## src/rtl/cpu_out_port.sv

```systemverilog
// Output-port stage behind the cpu core: one latched register per port plus a
// show-ahead FIFO of write events drained by a valid/ready sink.
module cpu_out_port #(
    parameter int DATA_W = 8,
    parameter int ADDR_W = 2,
    parameter int DEPTH  = 4
) (
    input  logic                             clk,
    input  logic                             reset,
    input  logic                             wr_en,
    input  logic [ADDR_W-1:0]                wr_addr,
    input  logic [DATA_W-1:0]                wr_data,
    output logic [(2**ADDR_W)*DATA_W-1:0]    port_q,
    output logic                             out_valid,
    output logic [ADDR_W-1:0]                out_addr,
    output logic [DATA_W-1:0]                out_data,
    input  logic                             out_ready,
    output logic                             full,
    output logic                             empty,
    output logic [$clog2(DEPTH):0]           count,
    output logic                             overflow,
    input  logic                             clr_ovf
);

    localparam int NPORT = 2**ADDR_W;
    localparam int PTR_W = $clog2(DEPTH);
    localparam int CNT_W = PTR_W + 1;
    localparam int ENT_W = ADDR_W + DATA_W;

    logic [ENT_W-1:0] mem [DEPTH];
    logic [PTR_W-1:0] wr_ptr;
    logic [PTR_W-1:0] rd_ptr;
    logic             push;
    logic             pop;

    assign empty     = (count == '0);
    assign full      = (count == CNT_W'(DEPTH));
    assign out_valid = !empty;
    assign pop       = out_valid && out_ready;
    // A write into a full FIFO still lands when the head leaves in the same cycle.
    assign push      = wr_en && (!full || pop);

    assign {out_addr, out_data} = mem[rd_ptr];

    always_ff @(posedge clk) begin
        if (!reset) begin
            port_q   <= '0;
            wr_ptr   <= '0;
            rd_ptr   <= '0;
            count    <= '0;
            overflow <= 1'b0;
        end else begin
            for (int k = 0; k < NPORT; k++) begin
                if (wr_en && (wr_addr == ADDR_W'(k))) begin
                    port_q[k*DATA_W +: DATA_W] <= wr_data;
                end
            end
            if (push) begin
                wr_ptr <= wr_ptr + 1'b1;
            end
            if (pop) begin
                rd_ptr <= rd_ptr + 1'b1;
            end
            count <= count + CNT_W'(push) - CNT_W'(pop);
            // A fresh drop takes priority over a clear request.
            if (wr_en && full && !pop) begin
                overflow <= 1'b1;
            end else if (clr_ovf) begin
                overflow <= 1'b0;
            end
        end
    end

    // Storage is not reset; pointers and count define which entries are live.
    always_ff @(posedge clk) begin
        if (push) begin
            mem[wr_ptr] <= {wr_addr, wr_data};
        end
    end

endmodule

```

## config.mk

```make
export PLATFORM = ihp-sg13g2
export DESIGN_NAME = cpu_out_port
export DESIGN_NICKNAME = d
export VERILOG_FILES = /design/src/rtl/cpu_out_port.sv
export SDC_FILE = /design/constraint.sdc
export NUM_CORES = 1
export LEC_CHECK = 0
export ABC_AREA = 1
export BUFFER_PORTS_ARGS = -buffer_cell sg13g2_buf_2
export CAP_MARGIN = 20
export CORE_MARGIN = 24
export CORE_UTILIZATION = 25
export DETAILED_ROUTE_END_ITERATION = 10
export PLACE_DENSITY = 0.52
export SYNTH_ARGS = -nofsm -noshare
export SYNTH_HDL_FRONTEND = slang
export SYNTH_SLANG_ARGS = --single-unit
export TNS_END_PERCENT = 10
```

## constraint.sdc

```tcl
create_clock -name clk -period 1 [get_ports clk]
set_input_delay 0.2 -clock clk [delete_from_list [all_inputs] [get_ports clk]]
set_output_delay 0.2 -clock clk [all_outputs]
set_load 0.02 [all_outputs]
```

## ihp-sg13g2_excerpts/config.mk

```make
# Some lines of ihp-sg13g2/config.mk
# A value set with ?= is a default, which the design's own settings replace.
export DONT_USE_CELLS += \
sg13g2_lgcp_1 \
sg13g2_sighold \
sg13g2_slgcp_1 \
sg13g2_dfrbp_2
export CORE_MARGIN ?= 17.5
export PLACE_DENSITY ?= 0.65
export MIN_ROUTING_LAYER    ?= Metal2
export MAX_ROUTING_LAYER    ?= Metal5
```

## ihp-sg13g2_excerpts/tech.lef

```lef
# Some lines of ihp-sg13g2/lef/sg13g2_tech.lef
LAYER Metal2
  TYPE ROUTING ;
  DIRECTION VERTICAL ;
  PITCH 0.48 ;
  WIDTH 0.20 ;
END Metal2
LAYER Metal3
  TYPE ROUTING ;
  DIRECTION HORIZONTAL ;
  PITCH 0.42 ;
  WIDTH 0.20 ;
END Metal3
LAYER Metal4
  TYPE ROUTING ;
  DIRECTION VERTICAL ;
  PITCH 0.48 ;
  WIDTH 0.20 ;
END Metal4
LAYER Metal5
  TYPE ROUTING ;
  DIRECTION HORIZONTAL ;
  PITCH 0.42 ;
  WIDTH 0.20 ;
END Metal5
# Some lines of ihp-sg13g2/lef/sg13g2_stdcell.lef
SITE CoreSite
  CLASS CORE ;
  SIZE 0.48 BY 3.78 ;
END CoreSite
```

## ihp-sg13g2_excerpts/setRC.tcl

```tcl
# Some lines of ihp-sg13g2/setRC.tcl
# kohm/um and pF/um, for estimates until the routed wires are extracted.
set_layer_rc -layer Metal2 -resistance 2.53519E-03 -capacitance 1.69121E-04
set_layer_rc -layer Metal3 -resistance 1.54329E-03 -capacitance 1.82832E-04
set_layer_rc -layer Metal4 -resistance 6.31424E-04 -capacitance 1.66454E-04
set_layer_rc -layer Metal5 -resistance 6.84051E-04 -capacitance 8.57431E-05
set_wire_rc -signal -resistance 2.07259E-03 -capacitance 1.73072E-04
set_wire_rc -clock -resistance 2.48603E-03 -capacitance 1.44812E-04
```

## ihp-sg13g2_excerpts/cells.lib

```liberty
/* An excerpt, not the whole library; the values are those that the flow read. It holds, for a
   selection of cell families, the type with the most total area after synthesis of the first run.
   Some cells of the worst setup path after layout of the first run are included. Some of that
   path's arcs have their delay table, with only the index points near the path's slews and loads.
   Where several tables fit an arc's edges, the slowest sets its delay; tables that set no delay on
   this path are left out. Everything else is left out. */
/* ihp-sg13g2/lib/sg13g2_stdcell_typ_1p20V_25C.lib */
library (sg13g2_stdcell_typ_1p20V_25C) {
  delay_model : table_lookup;
  capacitive_load_unit (1,pf);
  leakage_power_unit : "1pW";
  time_unit : "1ns";
  voltage_unit : "1V";
  nom_temperature : 25;
  nom_voltage : 1.2;
  operating_conditions (sg13g2_stdcell_typ_1p20V_25C) {
    process : 1;
    temperature : 25;
    voltage : 1.2;
  }
  lu_table_template (TIMING_DELAY_7x7ds1) {
    variable_1 : input_net_transition;
    variable_2 : total_output_net_capacitance;
  }
  cell (sg13g2_a21oi_1) {
    area : 9.072;
    cell_leakage_power : 114.477;
    pin (Y) {
      direction : "output";
      function : "!((A1*A2)+B1)";
      max_capacitance : 0.3;
    }
    pin (A1) {
      direction : "input";
      capacitance : 0.00301392;
    }
    pin (A2) {
      direction : "input";
      capacitance : 0.00304949;
    }
    pin (B1) {
      direction : "input";
      capacitance : 0.00287829;
    }
  }
  cell (sg13g2_a21oi_2) {
    area : 14.5152;
    pin (Y) {
      direction : "output";
      function : "!((A1*A2)+B1)";
      max_capacitance : 0.6;
      timing () {
        related_pin : "A1";
        timing_sense : negative_unate;
        timing_type : combinational;
        cell_fall (TIMING_DELAY_7x7ds1) {
          index_1 ("0.0186, 0.0966");
          index_2 ("0.001, 0.0468");
          values ( \
            "0.0360945, 0.133629", \
            "0.0637239, 0.17566" \
          );
        }
      }
    }
    pin (A1) {
      direction : "input";
      capacitance : 0.00581304;
    }
    pin (A2) {
      direction : "input";
      capacitance : 0.00608028;
    }
    pin (B1) {
      direction : "input";
      capacitance : 0.00564011;
    }
  }
  cell (sg13g2_a22oi_1) {
    area : 10.8486;
    pin (Y) {
      direction : "output";
      function : "!((A1*A2)+(B1*B2))";
      max_capacitance : 0.3;
      timing () {
        related_pin : "A2";
        timing_sense : negative_unate;
        timing_type : combinational;
        when : "(A1 * B1)";
        cell_rise (TIMING_DELAY_7x7ds1) {
          index_1 ("0.0186, 0.0966");
          index_2 ("0.001, 0.0234");
          values ( \
            "0.0613914, 0.19217", \
            "0.0914372, 0.225951" \
          );
        }
      }
    }
    pin (A1) {
      direction : "input";
      capacitance : 0.00310361;
    }
    pin (A2) {
      direction : "input";
      capacitance : 0.00309569;
    }
    pin (B1) {
      direction : "input";
      capacitance : 0.00303787;
    }
    pin (B2) {
      direction : "input";
      capacitance : 0.00301539;
    }
  }
  cell (sg13g2_buf_2) {
    area : 9.072;
    pin (X) {
      direction : "output";
      function : "A";
      max_capacitance : 0.6;
      timing () {
        related_pin : "A";
        timing_sense : positive_unate;
        timing_type : combinational;
        cell_rise (TIMING_DELAY_7x7ds1) {
          index_1 ("0.0966, 0.174, 0.3294");
          index_2 ("0.001, 0.0468");
          values ( \
            "0.0935084, 0.164723", \
            "0.117733, 0.190429", \
            "0.152792, 0.229717" \
          );
        }
      }
    }
    pin (A) {
      direction : "input";
      capacitance : 0.00261926;
    }
  }
  cell (sg13g2_buf_8) {
    area : 23.5872;
    pin (X) {
      direction : "output";
      function : "A";
      max_capacitance : 2.4;
      timing () {
        related_pin : "A";
        timing_sense : positive_unate;
        timing_type : combinational;
        cell_rise (TIMING_DELAY_7x7ds1) {
          index_1 ("0.0186, 0.0966");
          index_2 ("0.001, 0.1872, 0.312");
          values ( \
            "0.0558704, 0.128711, 0.172578", \
            "0.0936785, 0.167695, 0.211413" \
          );
        }
      }
    }
    pin (A) {
      direction : "input";
      capacitance : 0.00856578;
    }
  }
  cell (sg13g2_dfrbpq_1) {
    area : 48.9888;
    cell_leakage_power : 510.516;
    pin (Q) {
      direction : "output";
      function : "IQ";
      max_capacitance : 0.3;
    }
    pin (CLK) {
      direction : "input";
      capacitance : 0.00276968;
    }
    pin (D) {
      direction : "input";
      capacitance : 0.00141962;
    }
    pin (RESET_B) {
      direction : "input";
      capacitance : 0.00508666;
    }
    ff (IQ,IQN) {
      clear : "RESET_B'";
      clocked_on : "CLK";
      next_state : "D";
    }
  }
  cell (sg13g2_dfrbpq_2) {
    area : 50.8032;
    pin (Q) {
      direction : "output";
      function : "IQ";
      max_capacitance : 0.6;
      timing () {
        related_pin : "CLK";
        timing_sense : non_unate;
        timing_type : rising_edge;
        cell_rise (TIMING_DELAY_7x7ds1) {
          index_1 ("0.0186, 0.0966, 0.174");
          index_2 ("0.001, 0.0468");
          values ( \
            "0.167479, 0.239245", \
            "0.205028, 0.276785", \
            "0.230715, 0.302456" \
          );
        }
      }
    }
    pin (CLK) {
      direction : "input";
      capacitance : 0.00277906;
    }
    pin (D) {
      direction : "input";
      capacitance : 0.00142328;
    }
    pin (RESET_B) {
      direction : "input";
      capacitance : 0.00513072;
    }
    ff (IQ,IQN) {
      clear : "RESET_B'";
      clocked_on : "CLK";
      next_state : "D";
    }
  }
  cell (sg13g2_nand2_1) {
    area : 7.2576;
    cell_leakage_power : 81.2456;
    pin (Y) {
      direction : "output";
      function : "!(A*B)";
      max_capacitance : 0.3;
    }
    pin (A) {
      direction : "input";
      capacitance : 0.00288593;
    }
    pin (B) {
      direction : "input";
      capacitance : 0.00297812;
    }
  }
  cell (sg13g2_o21ai_1) {
    area : 9.072;
    cell_leakage_power : 126.64;
    pin (Y) {
      direction : "output";
      function : "!((A1+A2)*B1)";
      max_capacitance : 0.3;
    }
    pin (A1) {
      direction : "input";
      capacitance : 0.00337155;
    }
    pin (A2) {
      direction : "input";
      capacitance : 0.0033406;
    }
    pin (B1) {
      direction : "input";
      capacitance : 0.00320963;
    }
  }
}
```

# ---- The excerpt's cells in the synthesized netlist of the first run
# cell count total_area_um2
set synth_cell_usage {}
lappend synth_cell_usage {dfrbpq_1 82 4017.1}
lappend synth_cell_usage {a21oi_1 74 671.3}
lappend synth_cell_usage {o21ai_1 54 489.9}
lappend synth_cell_usage {nand2_1 42 304.8}
lappend synth_cell_usage {buf_2 14 127.0}
lappend synth_cell_usage {a22oi_1 10 108.5}
lappend synth_cell_usage {{other types (17)} 110 869.1}
lappend synth_cell_usage {total 386 6587.7}

# ---- Worst setup path after layout of the first run, arc by arc
# Loads are pin plus wire capacitance. Wire resistance can move a delay away from a plain table lookup.
dict set report layout_path_start {
  path_kind {register to output}
  launch_clock_arrival_ns 0.2900
}
# cell pins edges input_wire_delay_ns input_transition_ns load_cap_pF arc_delay_ns
set layout_arcs {}
lappend layout_arcs {dfrbpq_2 {CLK -> Q} {rise -> rise} 0.0000 0.0276 0.0256 0.2102}
lappend layout_arcs {buf_8 {A -> X} {rise -> rise} 0.0004 0.0635 0.0618 0.1010}
lappend layout_arcs {buf_8 {A -> X} {rise -> rise} 0.0000 0.0438 0.0253 0.0776}
lappend layout_arcs {a21oi_2 {A1 -> Y} {rise -> fall} 0.0002 0.0266 0.0041 0.0457}
lappend layout_arcs {a22oi_1 {A2 -> Y} {fall -> rise} 0.0000 0.0362 0.0079 0.1086}
lappend layout_arcs {buf_2 {A -> X} {rise -> rise} 0.0001 0.1044 0.0242 0.1318}
dict set report layout_path_end {
  arrival_time_ns 0.9661
  required_time_ns 0.8000
  setup_slack_ns -0.1661
}

==> results.json, run 1 <==
{
  "layout_setup_ws_ns": -0.166,
  "layout-drive-gt1-share_pct": 26.7,
  "syn_area_um2": 6590,
  "initial_core_util_pct": 25.6,
  "clockBufferDepth": 2,
  "synth.most_common_cell": "dfrbpq_1",
  "vias": 3083,
  "cap_violations": 0,
  "reg2reg_to": "count[2]",
  "seqPwrFrac_pct": 50.8,
  "min_to": "port_q[7]",
  "cts-buffers-inserted": 17,
  "crit_chain": "buf_8, buf_8, a21oi_2, a22oi_1, buf_2",
  "setup_tns_ns": -1.47,
  "max_freq_ghz": 0.858,
  "grt_pass1_wl_um": 22200,
  "report.final.hold_viol_count": 0,
  "grt_start_max_net_pins": 17,
  "synth-simple-area-share_pct": 12.9,
  "ys_warn_count": 1,
  "globalplace.congestion": 0.539,
  "whs_ns": 0.117,
  "fanout_violations": 1,
  "synthMuxAreaShare_pct": 0,
  "cp_slowest_cell": "dfrbpq_2",
  "p_int_mw": 8.98,
  "grt_pass1_vias": 3309,
  "cpLargestDelayFamily": "buffers and inverters",
  "clock_latency_ns": 0.30,
  "firstDrtPassIters": 4,
  "irDropWorstVdd_v": 0.0120,
  "io_buffers": 63,
  "ys_top_cells_by_count": "dfrbpq_1, a21oi_1, o21ai_1",
  "grt_usage_pct": 4.44,
  "drt_iter0_drc": 122,
  "synth_ff_type": "dfrbpq_1",
  "root_buffer": "buf_8",
  "hold_depth": 3,
  "period_share_pct": 117,
  "dp_hpwl_um": 11400,
  "post-cts-setup-buffer-count": 0,
  "final_util_pct": 36.1,
  "critPathMostFrequentCell": "buf_8",
  "vias_per_cell": 5.14,
  "arrival_ns": 0.97,
  "syn_area_per_cell_um2": 17.1,
  "power_frac_clock_pct": 30.7,
  "dp_cells": 568,
  "violations": "fanout limit, setup timing",
  "rows": 42,
  "grt_overflow": 0,
  "net-switching-power_mw": 2.63,
  "leakagePower_nw": 1090,
  "fp.dieH_um": 210,
  "die_x_um": 210,
  "pre_cts_ws_ns": -0.0866,
  "cts_hold_buffers": 0,
  "r2r_slack_ns": 0.02,
  "synth_compound_area_share_pct": 19.3,
  "core_um2": 25800,
  "clock-sinks": 82,
  "slowest_delay_ns": 0.21,
  "placed_area_um2": 8230,
  "num_antenna_cells": 0,
  "fin_cells": 600,
  "final_cell_area_um2": 9300,
  "antenna_found_initial": 0,
  "drc": 0,
  "yosys.area.top_type": "dfrbpq_1",
  "power.total_mw": 11.6,
  "fp.dieArea_um2": 44200,
  "pwr-share-comb_pct": 18.5,
  "endpoint_kind": "output port",
  "synth_comb_area_leader": "compound AO/OA/AOI/OAI gates",
  "grt_setup_unrepaired": "yes",
  "final_max_slew_viol_count": 0,
  "synth_xor_area_share_pct": 0.441,
  "seq_area_frac_synth_pct": 61.0,
  "swShare_pct": 22.7,
  "cts_tree": "done",
  "min-delay-start": "wr_data[7]",
  "worstSetupPathType": "reg -> out",
  "synth_cells": 386,
  "tightest_slew_ns": 0.178,
  "r2r_cells": 11,
  "htree_levels": 4,
  "period_needed_ns": 1.17,
  "critPathMaxFanout": 7,
  "r2r-start": "count[1]",
  "syn2layout_area_growth_pct": 41.1,
  "required_ns": 0.80,
  "yosys-top-cells-area": "dfrbpq_1, a21oi_1, o21ai_1, nand2_1, inv_1",
  "ant_nets": 0,
  "yosys.area.top_type_share_pct": 61.0,
  "hp-class": "in -> reg",
  "cp-start-kind": "flop",
  "nWellTaps": 0,
  "status": "finished, violations left",
  "finClkSkew_ns": 0.0149,
  "finalNetCount": 602,
  "relSlewSlack_pct": 92.9,
  "setup_viol": 10,
  "io_pins": 64,
  "synth-seq-cells": 82,
  "avgRoutedWirePerCell_um": 23.8,
  "path_buf_inv": 3,
  "synth_cell_types": 23,
  "path_clk_slew_ns": 0.03,
  "finalWirelength_um": 14300,
  "p_per_area_nw_per_um2": 1250
}
-- placed cells by master (no fill, tap or decap), types with 9 or more instances in the layout --
cell type  instances
a21oi_2            9
a22oi_1           10
nor2_1            24
a21oi_1           65
nand2_2           13
nand2_1           38
inv_1             47
tiehi             82
buf_16            17
buf_8             17
buf_2             77
dfrbpq_1          79
o21ai_1           54
buf_1             24
-- kinds of logic after synthesis --
family	after synthesis
flops	82
simple gates	101
xor+xnor	2
compound gates	138
buf+inv	62
other cells	1
-- tightest hold or removal path: stages --
cell,delay [ns]
buf_2,0.07
o21ai_1,0.09
a21oi_1,0.03
-- power by group through the flow --
stage	Sequential [mW]	Clock, mW	Combinational (mW)
4_1_cts	5.90	3.64	2.17
3_3_place_gp	5.90	0	1.97
3_5_place_dp	5.91	0	2.01
5_1_grt	5.98	3.78	2.42
2_1_floorplan	5.87	0	1.15
6_report	5.90	3.56	2.15
-- final cells by class --
cell class	count	area, µm²
Sequential cell	82	4020
Multi-Input combinational cell	241	2230
Timing Repair Buffer	124	1390
Fill cell	1649	16500
Clock inverter	14	76.2
Inverter	39	227
Clock buffer	18	757
Tie cell	82	595
-- worst max-delay path by stage --
stage               from           to  cells past startpoint
2_1_floorplan   count[2]     count[2]                      9
3_3_place_gp   out_ready    mem[1][4]                      8
3_5_place_dp   out_ready    mem[1][4]                      8
4_1_cts             flop  out_data[4]                      5
5_1_grt             flop  out_data[7]                      5
6_report            flop  out_addr[1]                      5
-- state kept, by name (all words and copies together), names as in the netlist, named ones only --
register and count:
count 3, mem 40, overflow 1, port_q 32, rd_ptr 2, wr_ptr 2
-- layer usage --
metal	up-vias	global-route usage [%]	wire, µm
Metal1	1690	-	-
Metal2	1359	10.1	7440
Metal3	34	7.87	6760
Metal4	0	0	107
Metal5	-	0	0
-- timing repair --
item,in CTS,in global routing
gates resized for setup,26,14
pin swaps,8,6
setup endpoints to repair,14,35
gates cloned,0,0
Power figures use the tool's default switching activity.
==> inputs of run 2 (changes only) <==
- CORE_MARGIN: 24 -> default
==> run 2 against run 1 <==
The run still ends with fanout limit, setup timing unresolved. Core utilization grew 0.52 points. Final cell count grew 0.17%. First-iteration DRC count shrank 17%. Global-route usage grew 0.34 points. Clock power shrank 1%. Clock-buffer cell count shrank 1. Maximum frequency shrank 2.5%. Power shrank 0.16%. Die area shrank 12%. Via count shrank 2.8%. Combinational power is essentially flat. Register-to-register slack is essentially flat.
==> results.json, run 2 (synthesized netlist as in run 1, its figures left out) <==
{
  "grt_pass1_vias": 3277,
  "htree_levels": 4,
  "layout_setup_ws_ns": -0.195,
  "critPathMaxFanout": 5,
  "drt_iter0_drc": 101,
  "layout-drive-gt1-share_pct": 27.5,
  "finalWirelength_um": 13500,
  "vias": 2996,
  "largest-register": "mem",
  "fp.dieArea_um2": 38900,
  "antenna_found_initial": 0,
  "worstSetupPathType": "reg -> out",
  "r2r_cells": 9,
  "hold_depth": 3,
  "finClkSkew_ns": 0.00234,
  "setup_viol": 10,
  "fanout_violations": 1,
  "grt_overflow": 0,
  "clockBufferDepth": 2,
  "root_buffer": "buf_8",
  "layout_commonest_cell": "tiehi",
  "largest_reg_flops": 40,
  "cp_slowest_cell": "dfrbpq_2",
  "cp-start-kind": "flop",
  "cts-buffers-inserted": 17,
  "io_buffers": 63,
  "cts_tree": "done",
  "rows": 42,
  "report.final.hold_viol_count": 0,
  "grt_usage_pct": 4.79,
  "tightest_slew_ns": 0.183,
  "avgRoutedWirePerCell_um": 22.4,
  "firstDrtPassIters": 4,
  "clock-sinks": 82,
  "critPathMostFrequentCell": "buf_2",
  "status": "finished, violations left",
  "hp-class": "in -> reg",
  "globalplace.congestion": 0.527,
  "final_cell_area_um2": 9400,
  "die_x_um": 197,
  "syn2layout_area_growth_pct": 42.7,
  "final_cell_mix": "tiehi, dfrbpq_1, buf_2",
  "cap_violations": 0,
  "top_regs": "mem: 40 flops, port_q: 32 flops, count: 3 flops",
  "grt_start_max_net_pins": 17,
  "crit_chain": "buf_8, buf_2, a21oi_1, a22oi_1, buf_2",
  "path_clk_slew_ns": 0.03,
  "fp.dieH_um": 197,
  "dp_hpwl_um": 10600,
  "required_ns": 0.80,
  "core_um2": 25700,
  "initial_core_util_pct": 25.7,
  "whs_ns": 0.112,
  "clock_latency_ns": 0.30,
  "ant_nets": 0,
  "finalNetCount": 604,
  "irDropWorstVdd_v": 0.0271,
  "arrival_ns": 1.00,
  "grt_setup_unrepaired": "yes",
  "io_pins": 64,
  "endpoint_kind": "output port",
  "relSlewSlack_pct": 92.7,
  "period_share_pct": 120,
  "vias_per_cell": 4.99,
  "p_per_area_nw_per_um2": 1230,
  "nWellTaps": 0,
  "placed_area_um2": 8260,
  "leakagePower_nw": 1080,
  "violations": "fanout limit, setup timing",
  "pre_cts_ws_ns": -0.0393,
  "period_needed_ns": 1.20,
  "drc": 0,
  "slowest_delay_ns": 0.21,
  "max_freq_ghz": 0.836,
  "grt_pass1_wl_um": 20800,
  "num_antenna_cells": 0,
  "final_max_slew_viol_count": 0
}
==> run 2: cell types whose count changed in the layout (fill, tap and decap cells not counted), moves of 2 or more <==
cell / change
dfrbpq_1: -2
inv_1: +2
buf_8: +6
buf_2: -2
buf_1: -4
dfrbpq_2: +2
==> run 2: what timing repair did <==
item,CTS,global route
hold buffers,0,0
pin swaps,7,8
setup buffers,2,0
endpoints found under the setup margin,11,46
hold endpoints to repair,0,0
gates resized for setup,20,30
==> run 2: critical path, delay by kind of cell (launching register included) <==
kind                   cells  cell delay, ns
AOI/OAI and AO/OA          2            0.19
buffers and inverters      3            0.31
DFF                        1            0.21
==> run 2: where the power goes <==
group	switching, mW	internal (mW)
clock	1.09	2.43
sequential	0.339	5.57
combinational	1.16	1.01
==> run 2: final cells by class <==
cell class | instances | area (µm²)
Sequential cell | 82 | 4030
Clock buffer | 17 | 749
Clock inverter | 14 | 76.2
Tie cell | 82 | 595
Inverter | 39 | 220
Timing Repair Buffer | 126 | 1510
Fill cell | 1655 | 16300
Multi-Input combinational cell | 241 | 2230
==> run 2: through the flow <==
| step | TNS, ns | power (mW) | util, % | std cells |
|---|---|---|---|---|
| floorplan | 0 | 7.02 | - | 467 |
| global placement | -0.324 | 7.82 | 32.2 | 568 |
| detailed placement | -0.373 | 7.86 | 32.2 | 568 |
| CTS | -1.93 | 11.6 | 36.0 | 601 |
| global route | -3.93 | 12.1 | 36.6 | 601 |
| finish | -1.63 | 11.6 | 36.6 | 601 |
==> run 2: path summary, 6_finish.rpt <==
check	to	startpoint	slack, ns
worst max register to register	mem[0][9]	count[1]	0.01
worst min register to register	mem[1][4]	mem[1][4]	0.29
worst max-delay path	out_data[0]	flop	-0.20
worst min-delay path	overflow	clr_ovf	0.11
==> run 2: metal layers <==
metal / vias to the layer above / routed length (µm) / part of all wire (%) / global-route usage (%)
Metal1: 1688 / - / - / -
Metal2: 1284 / 6820 / 51 / 11.0
Metal3: 24 / 6500 / 48 / 8.38
Metal4: 0 / 144 / 1.1 / 0
Metal5: - / 0 / 0 / 0
==> inputs of run 3 (changes only) <==
- clock period: 1 -> 1.2 ns (I/O delays scaled with it)
==> run 3 against run 2 <==
The flow still finishes with violations (fanout limit, setup timing). Worst setup slack better by 0.17 ns. Power fell by 18%. Final cell count is 1.5% lower. Sequential share of layout area is 2.0 points higher. Die area stayed put. First-iteration DRC count increased by 28%. Non-clock buffer count is 9 lower. Register-to-register slack better by 0.16 ns. Clock skew up 0.0012 ns. Global-route usage is essentially flat. Highest routed layer unchanged. Clock power fell by 17%. Via count rose by 0.80%.
==> results.json, run 3 (synthesized netlist as in run 1, its figures left out) <==
{
  "final_cell_mix": "tiehi, dfrbpq_1, a21oi_1",
  "num_antenna_cells": 0,
  "irDropWorstVdd_v": 0.0130,
  "clock-sinks": 82,
  "critPathMaxFanout": 7,
  "grt_overflow": 0,
  "globalplace.congestion": 0.537,
  "violations": "fanout limit, setup timing",
  "max_freq_ghz": 0.818,
  "tightest_slew_ns": 0.270,
  "root_buffer": "buf_8",
  "io_buffers": 63,
  "vias": 3020,
  "top_regs": "mem: 40 flops, port_q: 32 flops, count: 3 flops",
  "largest_reg_flops": 40,
  "dp_cells": 561,
  "path_clk_slew_ns": 0.03,
  "rows": 42,
  "drt_iter0_drc": 129,
  "status": "finished, violations left",
  "antenna_found_initial": 0,
  "nWellTaps": 0,
  "fin_cells": 592,
  "cp-start-kind": "flop",
  "report.final.hold_viol_count": 0,
  "arrival_ns": 0.98,
  "grt_start_max_net_pins": 17,
  "syn2layout_area_growth_pct": 36.2,
  "largest-register": "mem",
  "clockBufferDepth": 2,
  "grt_pass1_vias": 3184,
  "htree_levels": 4,
  "finalNetCount": 595,
  "avgRoutedWirePerCell_um": 22.6,
  "final_max_slew_viol_count": 0,
  "cts-buffers-inserted": 17,
  "required_ns": 0.96,
  "clock_latency_ns": 0.30,
  "setup_viol": 5,
  "io_pins": 64,
  "fanout_violations": 1,
  "endpoint_kind": "output port",
  "ant_nets": 0,
  "fp.dieArea_um2": 38900,
  "core_um2": 25700,
  "relSlewSlack_pct": 89.2,
  "min-delay-start": "clr_ovf",
  "finalWirelength_um": 13400,
  "drc": 0,
  "hp-class": "in -> reg",
  "layout_commonest_cell": "tiehi",
  "grt_pass1_wl_um": 21000,
  "final_util_pct": 35.0,
  "fill_cells": 1657,
  "initial_core_util_pct": 25.7,
  "placed_area_um2": 8050,
  "dp_hpwl_um": 10700,
  "layout_setup_ws_ns": -0.0228,
  "r2r-start": "count[2]",
  "final_cell_area_um2": 8980,
  "grt_setup_unrepaired": "yes",
  "vias_per_cell": 5.10,
  "period_needed_ns": 1.22,
  "die_x_um": 197,
  "period_share_pct": 102,
  "cts_tree": "done",
  "firstDrtPassIters": 4,
  "leakagePower_nw": 1100,
  "finClkSkew_ns": 0.00351,
  "p_per_area_nw_per_um2": 1050,
  "r2r_slack_ns": 0.17,
  "post-cts-setup-buffer-count": 0,
  "worstSetupPathType": "reg -> out",
  "cap_violations": 0,
  "layout-drive-gt1-share_pct": 22.0,
  "fp.dieH_um": 197,
  "grt_usage_pct": 4.81
}
## run 3: cell count changes in the layout (fill, tap and decap cells not counted), moves of 2 or more
cell,change
nor2_2,-2
nor3_1,+2
dfrbpq_2,-3
buf_1,+13
buf_2,-5
nand2_2,+3
nor2_1,+2
dfrbpq_1,+3
a21oi_1,+9
buf_8,-15
nand2_1,-3
a21oi_2,-9
nor3_2,-2
## run 3: metal layers
layer   track usage (%)  wire length (µm)  vias to the layer above  part of all wire, %
Metal1                -                 -                     1673                    -
Metal2             11.2              6870                     1327                   51
Metal3             8.27              6450                       20                   48
Metal4                0                67                        0                 0.50
Metal5                0                 0                        -                    0
## run 3: power by group
part | switching, mW | internal [mW]
clock network | 0.905 | 2.03
registers | 0.281 | 4.64
logic | 0.923 | 0.689
total | 2.11 | 7.35
## run 3: what timing repair did
action,in CTS,in global routing
resized for setup,16,6
endpoints found under the setup margin,10,10
hold buffers,0,0
## run 3: path summary, 6_finish.rpt
path                 endpoint  cells after the start
setup / recovery  out_addr[1]                      4
hold / removal       overflow                      3
setup reg to reg    mem[1][8]                      6
hold reg to reg    port_q[16]                      2
## run 3: critical path, stage by stage, from the launching register on
cell	delay, ns
dfrbpq_2	0.23
buf_4	0.14
a21oi_1	0.08
a22oi_1	0.10
buf_2	0.14
## run 3: layout make-up
class	count	area (µm²)	share of cell area [%]
clock buffers	17	749	8.35
clock inverters	14	76.2	0.849
inverters	39	223	2.49
multi-input cells	241	2170	24.2
flip-flops and latches	82	4020	44.8
tie cells	82	595	6.63
repair buffers	117	1140	12.7
## run 3: metrics by stage
| step | setup slack [ns] | total power [mW] | hold WS (ns) | TNS [ns] |
|---|---|---|---|---|
| 2_1_floorplan | 0.179 | 5.85 | 0.268 | 0 |
| 3_3_place_gp | 0.0846 | 6.45 | 0.275 | 0 |
| 3_5_place_dp | 0.0514 | 6.48 | 0.282 | 0 |
| 4_1_cts | -0.0359 | 9.52 | 0.132 | -0.253 |
| 5_1_grt | -0.108 | 9.89 | 0.132 | -0.848 |
| 6_report | -0.0228 | 9.46 | 0.145 | -0.0455 |
